File: config.mk
export PLATFORM = ihp-sg13g2
export DESIGN_NAME = hs_chan_arbiter
export DESIGN_NICKNAME = d
export VERILOG_FILES = /design/src/rtl/hs_chan_arbiter.sv
export SDC_FILE = /design/constraint.sdc
export NUM_CORES = 1
export LEC_CHECK = 0
export ABC_CLOCK_PERIOD_IN_PS = 2890
export BUFFER_PORTS_ARGS = -buffer_cell sg13g2_buf_2
export CAP_MARGIN = 20
export CORE_AREA = 18 18 81 84
export DETAILED_ROUTE_END_ITERATION = 8
export DIE_AREA = 0 0 99 102
export GPL_TIMING_DRIVEN = 1
export PLACE_DENSITY = 0.67
export SLEW_MARGIN = 20
export SYNTH_ARGS = -nofsm -noshare
export SYNTH_HDL_FRONTEND = slang
export SYNTH_SLANG_ARGS = --single-unit
File: constraint.sdc
create_clock -name clk -period 2.89 [get_ports clk]
set_clock_uncertainty 0.05 [all_clocks]
set_input_delay 0.578 -clock clk [delete_from_list [all_inputs] [get_ports clk]]
set_output_delay 0.578 -clock clk [all_outputs]
set_load 0.01 [all_outputs]
File: src/rtl/hs_chan_arbiter.sv
// ---------------------------------------------------------------------------
// hs_chan_arbiter
//   Round-robin arbiter that shares one downstream 4-phase req/ack
//   bundled-data channel among N upstream 4-phase requesters. A port is
//   granted, its payload is latched and forwarded downstream, the downstream
//   handshake is completed, and then the upstream handshake is completed.
//
// Optional build macro:
//   HS_ARB_SYNC_EN - when defined, ack_dn and every req_up bit pass through a
//                    2-flop synchronizer before the FSM sees them. Each
//                    input-to-response latency grows by 2 cycles.
//
// Parameters:
//   N   number of upstream requesters (2..8)
//   DW  payload width
//   IW  grant index width, must equal $clog2(N)
//
// Ports:
//   clk       system clock
//   rst_n     synchronous active-low reset
//   req_up    per-port 4-phase request
//   ack_up    per-port 4-phase acknowledge (one-hot or zero)
//   data_up   per-port payload, port i at [i*DW +: DW]
//   req_dn    downstream request
//   ack_dn    downstream acknowledge
//   data_dn   payload forwarded downstream
//   grant_id  index of current / last granted port
//   busy      high while the FSM is not idle
// ---------------------------------------------------------------------------
module hs_chan_arbiter #(
  parameter int N  = 4,
  parameter int DW = 3,
  parameter int IW = 2
) (
  input  logic            clk,
  input  logic            rst_n,
  input  logic [N-1:0]    req_up,
  output logic [N-1:0]    ack_up,
  input  logic [N*DW-1:0] data_up,
  output logic            req_dn,
  input  logic            ack_dn,
  output logic [DW-1:0]   data_dn,
  output logic [IW-1:0]   grant_id,
  output logic            busy
);

  typedef enum logic [1:0] {
    IDLE = 2'd0,
    SEND = 2'd1,
    RTZ  = 2'd2
  } state_t;

  state_t          r_state, w_state_nxt;
  logic            r_req_dn, w_req_dn_nxt;
  logic [N-1:0]    r_ack_up, w_ack_up_nxt;
  logic [DW-1:0]   r_data_dn, w_data_nxt;
  logic [IW-1:0]   r_gid, w_gid_nxt;
  logic [IW-1:0]   r_ptr, w_ptr_nxt;
  logic            r_busy;

  // FSM-side view of the asynchronous-capable inputs
  logic            w_ack_dn;
  logic [N-1:0]    w_req_up;

`ifdef HS_ARB_SYNC_EN
  logic [1:0]      r_ack_sync;
  logic [N-1:0]    r_req_sync0, r_req_sync1;

  always_ff @(posedge clk) begin
    if (!rst_n) begin
      r_ack_sync  <= '0;
      r_req_sync0 <= '0;
      r_req_sync1 <= '0;
    end else begin
      r_ack_sync  <= {r_ack_sync[0], ack_dn};
      r_req_sync0 <= req_up;
      r_req_sync1 <= r_req_sync0;
    end
  end

  assign w_ack_dn = r_ack_sync[1];
  assign w_req_up = r_req_sync1;
`else
  assign w_ack_dn = ack_dn;
  assign w_req_up = req_up;
`endif

  // A port still holding ack high (mid return-to-zero) may not be re-granted.
  logic [N-1:0]    w_elig;
  logic            w_any;
  logic [IW-1:0]   w_pick;

  assign w_elig = w_req_up & ~r_ack_up;

  // Scan from the round-robin pointer upward with wrap; first eligible wins.
  always_comb begin
    int t;
    w_any  = 1'b0;
    w_pick = '0;
    for (int k = 0; k < N; k++) begin
      t = int'(r_ptr) + k;
      if (t >= N) t = t - N;
      if (!w_any && w_elig[t]) begin
        w_any  = 1'b1;
        w_pick = IW'(t);
      end
    end
  end

  // Next-state and next-output logic
  always_comb begin
    w_state_nxt  = r_state;
    w_req_dn_nxt = r_req_dn;
    w_ack_up_nxt = r_ack_up;
    w_data_nxt   = r_data_dn;
    w_gid_nxt    = r_gid;
    w_ptr_nxt    = r_ptr;
    case (r_state)
      IDLE: begin
        // A lingering ack from downstream blocks new grants until it drops.
        if (!w_ack_dn && w_any) begin
          w_data_nxt   = data_up[w_pick*DW +: DW];
          w_gid_nxt    = w_pick;
          w_req_dn_nxt = 1'b1;
          w_state_nxt  = SEND;
        end
      end
      SEND: begin
        // Upstream req dropping early is ignored: the transfer completes.
        if (w_ack_dn) begin
          w_req_dn_nxt        = 1'b0;
          w_ack_up_nxt        = '0;
          w_ack_up_nxt[r_gid] = 1'b1;
          w_state_nxt         = RTZ;
        end
      end
      RTZ: begin
        if (!w_ack_dn && !w_req_up[r_gid]) begin
          w_ack_up_nxt = '0;
          w_ptr_nxt    = (r_gid == IW'(N-1)) ? '0 : r_gid + 1'b1;
          w_state_nxt  = IDLE;
        end
      end
      default: begin
        w_req_dn_nxt = 1'b0;
        w_ack_up_nxt = '0;
        w_state_nxt  = IDLE;
      end
    endcase
  end

  always_ff @(posedge clk) begin
    if (!rst_n) begin
      r_state   <= IDLE;
      r_req_dn  <= 1'b0;
      r_ack_up  <= '0;
      r_data_dn <= '0;
      r_gid     <= '0;
      r_ptr     <= '0;
      r_busy    <= 1'b0;
    end else begin
      r_state   <= w_state_nxt;
      r_req_dn  <= w_req_dn_nxt;
      r_ack_up  <= w_ack_up_nxt;
      r_data_dn <= w_data_nxt;
      r_gid     <= w_gid_nxt;
      r_ptr     <= w_ptr_nxt;
      r_busy    <= (w_state_nxt != IDLE);
    end
  end

  assign req_dn   = r_req_dn;
  assign ack_up   = r_ack_up;
  assign data_dn  = r_data_dn;
  assign grant_id = r_gid;
  assign busy     = r_busy;

endmodule

==> summary.md, run 1 <==
| Metric | Value |
|---|---|
| Post-Place Cell Area | 1970 um^2 |
| Rows | 17 |
| Initial DRC count | 38 |
| Clock root cell | buf_2 |
| Measured slew at the worst slew-check pin | 462 ps |
| Vias in the first global route | 890 |
| Flop pwr share | 67.8% |
| R2R setup slack | 1420 ps |
| Gr usage total | 5.14% |
| Cts repair resizes | 0 |
| Largest net degree at the start of global routing | 9 |
| P per Cell Area | 217 nW/um^2 |
| Inst Count DP | 141 |
| Tot Pwr | 0.439 mW |
| Post-route cell area | 2020 um^2 |
| Worst hold slack | 255 ps |
| Logic pwr share | 13.1% |
| Crit path launch type | input port |
| Gate Count Post-Synth | 100 |
| Buffers on Ports | 29 |
| Final hold viol count | 0 |
| Flops & latches, synth | 15 |
| Well Taps | 0 |
| DPL Wire Length | 2690 um |
| Layout cell share with drive strength beyond 1 | 25.9% |
| Syn-to-layout area delta | 23.7% |
| Switching Fraction | 18.8% |
| Max VDD drop | 1.59 mV |
| Critical path endpoint category | flop |
| # diodes | 0 |
| Die W | 99 um |
| Num Clock Sinks | 15 |
| HP Start | data_dn[0]$_SDFFE_PN0P_ |
| Die area | 10100 um^2 |
| Crit Path Max Fanout | 7 |
| Min Clock Period, post-route | 1680 ps |
| Reg clk slew, reported paths | 50 ps |
| Crit path kind | in2reg |
| Hold crit path type | reg2reg |
| Die extent in y | 102 um |
| Setup TNS Final | 0 ps |
| CP Launch Point | req_up[2] |
| Detailed Routing Iterations Pass 1 | 5 |
| Psw | 0.0824 mW |
| Fill cells | 245 |
| Htree depth | 2 |
| Yosys top cell area share | 45.0% |
| Post-synth design cell area | 1630 um^2 |
| Reg2reg start | r_ptr[1]$_SDFFE_PN0P_ |
| Dominant cell type by area after synthesis | dfrbpq_1 |
| Nets | 167 |
| Total CTS buffers | 5 |
| Period utilisation layout | 58.1% |
| YS warnings | 1 |
| GP Congestion | 0.572 |
| Drt wl/cell | 22.8 um |
| First-pass GRT wire length | 5450 um |
| DRC | 0 |
| Top cells by area, synth | dfrbpq_1 45%, mux2_1 8.9%, nor2_1 5.8% |
| # Post-CTS Setup Buffers | 0 |
| Max Buffers Root-to-Sink | 2 |
| Via Count | 829 |
| GRT overflow | 0 |
| Drt total wl | 3350 um |
| Slew Viols, Final | 0 |
| CP arrival | 1700 ps |
| Leakage power | 131 nW |
| Synth unique cells | 24 |
| Hold buffers post-CTS | 0 |
| Worst skew pair latency | 190 ps |
| Final non-filler cell total | 147 |
| Cell-internal power | 0.356 mW |
| Slew HR | 81.6% |
| Clock power frac | 19.1% |
| Initial antenna violation count | 0 |
| Starting density of the core | 40.7% |
| Top cells by count, synth | 15 x dfrbpq_1, 13 x nor2_1, 8 x mux2_1 |
| Primary FF master, synth | dfrbpq_1 |
| Top-level I/O count | 30 |
| Outcome | finished clean |
| CTS tree | done |
| Most numerous cell in the Yosys netlist | dfrbpq_1 |
| Req. time, crit path | 2910 ps |
| Achievable clock frequency | 0.595 GHz |
| Endpoints failing setup | 0 |
| Vias per cell | 5.64 |
| Post-Syn Area per Cell | 16.3 um^2 |
| Core area | 4010 um^2 |
| DRT antenna net count | 0 |
| Unrepaired setup endpoints after global routing | no |
| Max-fanout violation count | 0 |
| Register area share after synthesis | 45.0% |
| Max-cap violation count | 0 |
## path summary, 6_finish.rpt
| kind | cells after the start | to |
|---|---|---|
| hold reg to reg | 2 | data_dn[0]$_SDFFE_PN0P_ |
| setup reg to reg | 6 | data_dn[0]$_SDFFE_PN0P_ |
| setup / recovery | 7 | data_dn[0]$_SDFFE_PN0P_ |
| hold / removal | 2 | data_dn[0]$_SDFFE_PN0P_ |
## kinds of logic after synthesis
family	synth area share [%]
flip-flops	45.0
other	0.445
buffers and inverters	4.22
multiplexers	11.2
XOR/XNOR	0.889
AND/OR/NAND/NOR	24.7
AO/OA/AOI/OAI	13.5
## flip-flops by register name (all words and copies together) (netlist names)
| register | count |
|---|---|
| req_dn | 1 |
| r_ptr | 2 |
| r_state | 2 |
| ack_up | 4 |
| busy | 1 |
| grant_id | 2 |
| data_dn | 3 |
## power groups by stage
stage / logic (mW) / registers [mW] / clock network (mW)
floorplan: 0.0363 / 0.302 / 0
global placement: 0.0560 / 0.301 / 0
detailed placement: 0.0573 / 0.301 / 0
CTS: 0.0576 / 0.297 / 0.0868
global route: 0.0646 / 0.298 / 0.0977
finish: 0.0576 / 0.297 / 0.0838
## cell type report
| class | count | area, um^2 | share of cell area (%) |
|---|---|---|---|
| multi-input cells | 75 | 822 | 40.7 |
| flip-flops and latches | 15 | 735 | 36.4 |
| repair buffers | 30 | 270 | 13.4 |
| tie cells | 15 | 109 | 5.39 |
| clock buffers | 5 | 45.4 | 2.25 |
| inverters | 6 | 32.7 | 1.62 |
| clock inverters | 1 | 5.44 | 0.270 |
## worst max-delay path: stages
cell     delay (ps)
buf_2            60
nor2b_2         100
a21o_1          130
o21ai_1         380
mux2_1          250
a22oi_1         130
o21ai_1          60
## layer usage
layer   vias up  wire length [um]  global-route usage [%]
Metal5        -                15                       0
Metal1      444                 -                       -
Metal4        2                73                       0
Metal3       24              1560                    8.66
Metal2      359              1700                    12.2
## stage by stage
| stage | worst slack [ps] | utilization, % |
|---|---|---|
| 3_5_place_dp | 1020 | 49.1 |
| 4_1_cts | 1220 | 50.4 |
| 2_1_floorplan | 1430 | - |
| 3_3_place_gp | 1090 | 49.1 |
| 6_report | 1210 | 50.4 |
| 5_1_grt | 1160 | 50.4 |
## layout by cell type, fill, tap and decap left out, drive strengths merged
cell type and n:
and3 2, nor2b 7, nor4 6, nand2b 2
o21ai 7, inv 7, or2 2, mux2 8
tiehi 15, a21oi 6, a22oi 6, mux4 1
nand2 7, nand3b 1, buf 35, nor2 14
xnor2 1, dfrbpq 15, nand3 2, a21o 3
Note: power is estimated with default switching activity, not from simulation.
==> run 2: changes to the inputs <==
ABC_AREA = 1   (was unset)
ABC_CLOCK_PERIOD_IN_PS = 1700   (was 2890)
PLACE_DENSITY = 0.73   (was 0.67)
clock period = 1.7 ns   (was 2.89 ns; I/O delays follow)
==> run 2 against run 1 <==
Net effect:
- synthesized cell count grew 47%
- largest cell class unchanged
- sequential power is 79% higher
- worst setup slack worse by 1000 ps
- first-iteration DRC count up 47%
- via count grew 27%
- routed wire length up 12%
- sequential cell count did not move
- clock power grew 73%
- die area unchanged
==> summary.md, run 2 <==
| Metric | Value |
|---|---|
| CP max-delay cell | dfrbpq_2 (was o21ai_1) |
| Cell-internal power | 0.643 mW (was 0.356 mW) |
| Endpoints failing setup | 0 (unchanged) |
| Worst skew pair latency | 190 ps (about the same) |
| Register area share after synthesis | 39.8% (was 45.0%) |
| CP arrival | 1530 ps (was 1700 ps) |
| Well Taps | 0 (unchanged) |
| Flops & latches, synth | 15 (unchanged) |
| Die W | 99 um (unchanged) |
| Worst hold slack | 261 ps (was 255 ps) |
| Leakage power | 119 nW (was 131 nW) |
| Yosys top cell area share | 39.8% (was 45.0%) |
| Unrepaired setup endpoints after global routing | no (unchanged) |
| Syn-to-layout area delta | 20.9% (was 23.7%) |
| Hold crit path type | reg2reg (unchanged) |
| Drt wl/cell | 19.0 um (was 22.8 um) |
| DRC | 0 (unchanged) |
| Core area | 4010 um^2 (unchanged) |
| Final non-filler cell total | 197 (was 147) |
| Vias in the first global route | 1077 (was 890) |
| Outcome | finished clean (unchanged) |
| YS warnings | 1 (unchanged) |
| Htree depth | 2 (unchanged) |
| Period utilisation layout | 89.1% |
| Metal2 WL | 2210 um (was 1700 um) |
| Most frequent cells in the layout | 34 x buf_2, 24 x nor2_1, 22 x nand2_1, 20 x nand3_1, 17 x inv_1 (was 34 x buf_2, 15 x dfrbpq_1, 15 x tiehi, 13 x nor2_1, 8 x mux2_1) |
| Switching Fraction | 23.9% (was 18.8%) |
| Total CTS buffers | 5 (unchanged) |
| Flop pwr share | 62.8% (was 67.8%) |
| Vias per cell | 5.34 (was 5.64) |
| Inst Count DP | 191 (was 141) |
| CP cell instances | inv_4 > nand3_1 > nand2_1 > nor2_2 > nor2b_1 > nand2b_1 > nand2_1 > nand2_2 > inv_2 > nor2_1 > nor3_1 > nor2_1 > nor2_1 (was buf_2 > nor2b_2 > a21o_1 > o21ai_1 > mux2_1 > a22oi_1 > o21ai_1) |
| Metal3 wire len | 1440 um (was 1560 um) |
| Dominant cell type by area after synthesis | dfrbpq_1 (unchanged) |
| Max-fanout violation count | 0 (unchanged) |
| GRT overflow | 0 (unchanged) |
| Cell depth of the worst setup path | 13 (was 7) |
| Min Clock Period, post-route | 1510 ps |
| WP buf/inv | 2 (was 1) |
| Worst r2r path cells | 13 (was 6) |
| DR WL Metal4 | 93 um (was 73 um) |
| Top-level I/O count | 30 (unchanged) |
| Tot Pwr | 0.846 mW (was 0.439 mW) |
| First-pass GRT wire length | 6290 um (was 5450 um) |
| Setup TNS Final | 0 ps (unchanged) |
| Primary FF master, synth | dfrbpq_1 (unchanged) |
| Top cells by count, synth | 24 x nor2_1, 22 x nand2_1, 20 x nand3_1 (was 15 x dfrbpq_1, 13 x nor2_1, 8 x mux2_1) |
| CTS tree | done (unchanged) |
| Critical path endpoint category | flop (unchanged) |
| Worst hold path depth | 2 (unchanged) |
| Psw | 0.202 mW (was 0.0824 mW) |
| Post-Syn Area per Cell | 12.6 um^2 (was 16.3 um^2) |
| Nets | 217 (was 167) |
| Starting density of the core | 46.0% (was 40.7%) |
| Slew Viols, Final | 0 (unchanged) |
| Post-synth design cell area | 1850 um^2 (was 1630 um^2) |
| Final hold viol count | 0 (unchanged) |
| DRT antenna net count | 0 (unchanged) |
| Drt total wl | 3750 um (was 3350 um) |
| Fill cells | 246 (was 245) |
| Gr usage total | 5.79% (was 5.14%) |
| DPL Wire Length | 3080 um (was 2690 um) |
| Die extent in y | 102 um (unchanged) |
| Req. time, crit path | 1720 ps (was 2910 ps) |
| Clock power frac | 17.2% (was 19.1%) |
| Measured slew at the worst slew-check pin | 230 ps (was 462 ps) |
| Largest net degree at the start of global routing | 9 (unchanged) |
| Initial antenna violation count | 0 (unchanged) |
| CP most frequent cell | nor2_1 (was o21ai_1) |
| P per Cell Area | 379 nW/um^2 (was 217 nW/um^2) |
| Worst path top cell family by delay | simple AND/OR/NAND/NOR gates (was compound AO/OA/AOI/OAI gates) |
| Layout cell share with drive strength beyond 1 | 20.3% (was 25.9%) |
| Buffers on Ports | 29 (unchanged) |
| Detailed Routing Iterations Pass 1 | 4 (was 5) |
| Logic pwr share | 20.1% (was 13.1%) |
| CP max stage delay | 260 ps (was 380 ps) |
| Crit path kind | reg2reg (was in2reg) |
| Num Clock Sinks | 15 (unchanged) |
| Crit Path Max Fanout | 8 (was 7) |
| Max Buffers Root-to-Sink | 2 (unchanged) |
| GP Congestion | 0.471 (was 0.572) |
| Synth unique cells | 21 (was 24) |
| Clock root cell | buf_2 (unchanged) |
| Max FFs per register | 4 (unchanged) |
| # Post-CTS Setup Buffers | 0 (unchanged) |
| Reg clk slew, reported paths | 50 ps (about the same) |
| Top cells by area, synth | dfrbpq_1 40%, nand3_1 9.8%, nor2_1 9.4% (was dfrbpq_1 45%, mux2_1 8.9%, nor2_1 5.8%) |
| Rows | 17 (unchanged) |
| Max-cap violation count | 0 (unchanged) |
| Gate Count Post-Synth | 147 (was 100) |
| Crit path launch type | flop (was input port) |
| Max VDD drop | 7.84 mV (was 1.59 mV) |
| Commonest non-fill, non-tap cell in the layout | buf_2 (unchanged) |
| Initial DRC count | 56 (was 38) |
| Slew HR | 90.8% (was 81.6%) |
| Achievable clock frequency | 0.660 GHz |
| Final core occ | 55.7% (was 50.4%) |
| Die area | 10100 um^2 (unchanged) |
| Via Count | 1052 (was 829) |
| Most numerous cell in the Yosys netlist | nor2_1 (was dfrbpq_1) |
| # diodes | 0 (unchanged) |
run 2: changes by cell type after synthesis, sizes merged, moves of 3 or more:
cell / before / now
a22oi: 6 / 2
a21oi: 6 / 15
nor2: 14 / 25
o21ai: 7 / 10
nor4: 6 / 0
nand3: 2 / 20
mux2: 8 / 0
a21o: 3 / 0
nand2: 7 / 24
inv: 6 / 18
run 2: area by class of cell:
class / count / area (um^2) / share of cell area [%]
Multi-Input combinational cell: 111 / 945 / 42.4
Sequential cell: 15 / 737 / 33.0
Timing Repair Buffer: 32 / 285 / 12.8
Tie cell: 15 / 109 / 4.88
Inverter: 18 / 105 / 4.72
Clock buffer: 5 / 45.4 / 2.03
Clock inverter: 1 / 5.44 / 0.244
run 2: worst paths after layout:
path                                            start                      end  slack [ps]
worst max-delay path            r_ptr[0]$_SDFFE_PN0P_  data_dn[0]$_SDFFE_PN0P_         190
worst min-delay path              req_dn$_SDFFE_PN0P_      req_dn$_SDFFE_PN0P_         260
worst max register to register  r_ptr[0]$_SDFFE_PN0P_  data_dn[0]$_SDFFE_PN0P_         190
worst min register to register    req_dn$_SDFFE_PN0P_      req_dn$_SDFFE_PN0P_         260
run 2: through the flow:
stage	cell area (um^2)	worst slack, ps
2_1_floorplan	1950	367
3_3_place_gp	2180	177
3_5_place_dp	2180	87.0
4_1_cts	2230	138
5_1_grt	2230	10.3
6_report	2230	186
run 2: tightest hold or removal path, cell delays in order (launching register included):
cell	delay (ps)
dfrbpq_1	180
a21oi_1	60
nor2_1	30
run 2: cells by family (layout without fill, tap and decap cells):
group,Yosys count,after routing,share of synthesized area [%]
AND/OR/NAND/NOR,82,82,36.2
buffers and inverters,20,56,8.55
AO/OA/AOI/OAI,28,28,14.3
XOR/XNOR,1,1,0.787
flip-flops,15,15,39.8
other,1,15,0.393
run 2: power by group through the flow:
stage	clock (mW)	combinational (mW)	sequential, mW
CTS	0.149	0.169	0.531
global route	0.168	0.195	0.533
floorplan	0	0.105	0.540
finish	0.145	0.170	0.531
global placement	0	0.164	0.537
detailed placement	0	0.169	0.538
run 2: routing by layer:
layer	track usage, %	share of wire, %	vias to the layer above
Metal1	-	-	577
Metal2	15.7	59	455
Metal3	7.99	38	20
Metal4	0.282	2.5	0
Metal5	0	0	-
run 2: what timing repair did:
item / in CTS / in global routing
endpoints found under the setup margin: 0 / 3
hold buffers: 0 / 0
resized for setup: 0 / 1
==> run 3: changes to the inputs <==
CELL_PAD_IN_SITES_DETAIL_PLACEMENT = 0   (was unset)
CELL_PAD_IN_SITES_GLOBAL_PLACEMENT = 1   (was unset)
CORE_AREA = unset   (was 18 18 81 84)
CORE_UTILIZATION = 39   (was unset)
DIE_AREA = unset   (was 0 0 99 102)
PLACE_DENSITY = unset   (was 0.73)
PLACE_DENSITY_LB_ADDON = 0.1   (was unset)
==> run 3 against run 2 <==
Net effect:
- sequential power barely moved
- sequential share of layout area fell by 0.055 points
- clock-buffer cell count did not move
- total power fell by 0.41%
- register-to-register slack barely moved
- combinational power barely moved
- final area barely moved
- die area rose by 6.7%
- utilization fell by 4.7 points
- non-clock buffer count did not move
- worst setup slack got worse by 5.1 ps
==> summary.md, run 3 (synthesized netlist as in run 2, its figures left out) <==
| Metric | Value |
|---|---|
| Leakage power | 136 nW (was 119 nW) |
| Num Clock Sinks | 15 (unchanged) |
| Max Buffers Root-to-Sink | 2 (unchanged) |
| Initial antenna violation count | 0 (unchanged) |
| Core area | 4380 um^2 (was 4010 um^2) |
| Min Clock Period, post-route | 1520 ps (was 1510 ps) |
| Setup TNS Final | 0 ps (unchanged) |
| First-pass GRT wire length | 6050 um (was 6290 um) |
| Die extent in y | 104 um (was 102 um) |
| # diodes | 0 (unchanged) |
| Vias in the first global route | 1061 (was 1077) |
| Req. time, crit path | 1710 ps (was 1720 ps) |
| Top-level I/O count | 30 (unchanged) |
| Metal2 WL | 2120 um (was 2210 um) |
| Fill cells | 295 (was 246) |
| Post-Place Cell Area | 2180 um^2 (unchanged) |
| Most frequent cells in the layout | 34 x buf_2, 24 x nor2_1, 22 x nand2_1, 20 x nand3_1, 17 x inv_1 (unchanged) |
| Final hold viol count | 0 (unchanged) |
| Largest net degree at the start of global routing | 9 (unchanged) |
| Reg2reg start | r_ptr[0]$_SDFFE_PN0P_ (unchanged) |
| CP Launch Point | r_ptr[0]$_SDFFE_PN0P_ (unchanged) |
| DR WL Metal4 | 29 um (was 93 um) |
| Buffers on Ports | 29 (unchanged) |
| Htree depth | 2 (unchanged) |
| Worst r2r path cells | 13 (unchanged) |
| Total CTS buffers | 5 (unchanged) |
| Via Count | 1025 (was 1052) |
| Endpoints failing setup | 0 (unchanged) |
| Hold crit path type | in2reg (was reg2reg) |
| Period utilisation layout | 89.4% (was 89.1%) |
| CP arrival | 1530 ps (about the same) |
| Max-cap violation count | 0 (unchanged) |
| Critical path endpoint category | flop (unchanged) |
| Gr usage total | 5.20% (was 5.79%) |
| Die W | 104 um (was 99 um) |
| Detailed Routing Iterations Pass 1 | 4 (unchanged) |
| Vias per cell | 5.20 (was 5.34) |
| Achievable clock frequency | 0.658 GHz (was 0.660 GHz) |
| DRT antenna net count | 0 (unchanged) |
| Sequential cell area | 735 um^2 (was 737 um^2) |
| Cell depth of the worst setup path | 13 (unchanged) |
| Cts repair resizes | 0 (unchanged) |
| Multi-input gate area | 945 um^2 (unchanged) |
| DR top layer | Metal4 (unchanged) |
| GRT overflow | 0 (unchanged) |
| Slew Viols, Final | 0 (unchanged) |
| Reg clk slew, reported paths | 50 ps (about the same) |
| Worst hold slack | 267 ps (was 261 ps) |
| Initial DRC count | 32 (was 56) |
| Nets | 217 (unchanged) |
| Unrepaired setup endpoints after global routing | no (unchanged) |
| CP most frequent cell | nor2_1 (unchanged) |
| R2r endpoint | data_dn[1]$_SDFFE_PN0P_ (was data_dn[0]$_SDFFE_PN0P_) |
| Measured slew at the worst slew-check pin | 221 ps (was 230 ps) |
| GP Congestion | 0.468 (was 0.471) |
| Layout cell share with drive strength beyond 1 | 19.8% (was 20.3%) |
| CP cell instances | inv_4 > nand3_1 > nand2_1 > nor2_2 > nor2b_1 > nand2b_1 > nand2_1 > nand2_2 > inv_2 > nor2_1 > nor3_1 > nor2_1 > nor2_1 (unchanged) |
| Post-route cell area | 2230 um^2 (about the same) |
| CP max-delay cell | dfrbpq_1 (was dfrbpq_2) |
| Slew HR | 91.2% (was 90.8%) |
| CP max stage delay | 310 ps (was 260 ps) |
| Well Taps | 0 (unchanged) |
| Worst path top cell family by delay | simple AND/OR/NAND/NOR gates (unchanged) |
| P per Cell Area | 378 nW/um^2 (was 379 nW/um^2) |
| Commonest non-fill, non-tap cell in the layout | buf_2 (unchanged) |
| Max FFs per register | 4 (unchanged) |
| Rows | 17 (unchanged) |
| DPL Wire Length | 3120 um (was 3080 um) |
| Max VDD drop | 3.14 mV (was 7.84 mV) |
| Outcome | finished clean (unchanged) |
| Crit path kind | reg2reg (unchanged) |
| Hold buffers post-CTS | 0 (unchanged) |
| Drt wl/cell | 19.1 um (was 19.0 um) |
| DRC | 0 (unchanged) |
| Crit path launch type | flop (unchanged) |
| WP buf/inv | 2 (unchanged) |
| R2R setup slack | 180 ps (was 190 ps) |
| # Post-CTS Setup Buffers | 0 (unchanged) |
| Drt total wl | 3750 um (about the same) |
| Max-fanout violation count | 0 (unchanged) |
| Metal3 wire len | 1610 um (was 1440 um) |
| Die area | 10800 um^2 (was 10100 um^2) |
| CTS tree | done (unchanged) |
| Crit Path Max Fanout | 8 (unchanged) |
| Clock root cell | buf_2 (unchanged) |
| Worst Setup EP | data_dn[1]$_SDFFE_PN0P_ (was data_dn[0]$_SDFFE_PN0P_) |
| Worst skew pair latency | 180 ps (was 190 ps) |
| Starting density of the core | 42.1% (was 46.0%) |
| Syn-to-layout area delta | 20.8% (was 20.9%) |
-- run 3: cell count changes in the layout (fill, tap and decap cells not counted) --
cell,before,now
dfrbpq_1,14,15
dfrbpq_2,1,0
-- run 3: how the worst min path moves through the flow --
stage	startpoint	to	depth (start not counted)
2_1_floorplan	req_dn$_SDFFE_PN0P_	req_dn$_SDFFE_PN0P_	2
3_3_place_gp	req_dn$_SDFFE_PN0P_	req_dn$_SDFFE_PN0P_	2
3_5_place_dp	req_dn$_SDFFE_PN0P_	req_dn$_SDFFE_PN0P_	2
4_1_cts	rst_n	data_dn[2]$_SDFFE_PN0P_	3
5_1_grt	rst_n	data_dn[2]$_SDFFE_PN0P_	3
6_report	rst_n	data_dn[2]$_SDFFE_PN0P_	3
-- run 3: layer usage --
metal   GRT usage (%)  vias to the layer above
Metal3           8.05                        6
Metal4              0                        0
Metal1              -                      577
Metal5              0                        -
Metal2           13.4                      442
-- run 3: power by group --
group	switching, mW	total, mW	internal (mW)
registers	0.0158	0.531	0.515
logic	0.0990	0.167	0.0675
clock network	0.0844	0.144	0.0599
total	0.199	0.842	0.643
-- run 3: tightest hold or removal path: stages --
cell     delay, ps
buf_2           60
o21ai_1         40
a21oi_1         30
-- run 3: cell type report --
cell class                 count  share of cell area [%]
clock inverter                 1                   0.244
timing repair buffer          32                    12.8
sequential                    15                    33.0
inverter                      18                    4.72
multi-input combinational    111                    42.4
tie                           15                    4.88
clock buffer                   5                    2.03
-- run 3: per-stage QoR --
stage | power [mW] | cells | utilization [%] | setup slack [ps]
2_1_floorplan | 0.645 | 161 | - | 367
3_3_place_gp | 0.704 | 191 | 49.8 | 163
3_5_place_dp | 0.707 | 191 | 49.8 | 131
4_1_cts | 0.850 | 197 | 50.9 | 160
5_1_grt | 0.896 | 197 | 50.9 | 9.19
6_report | 0.842 | 197 | 50.9 | 181
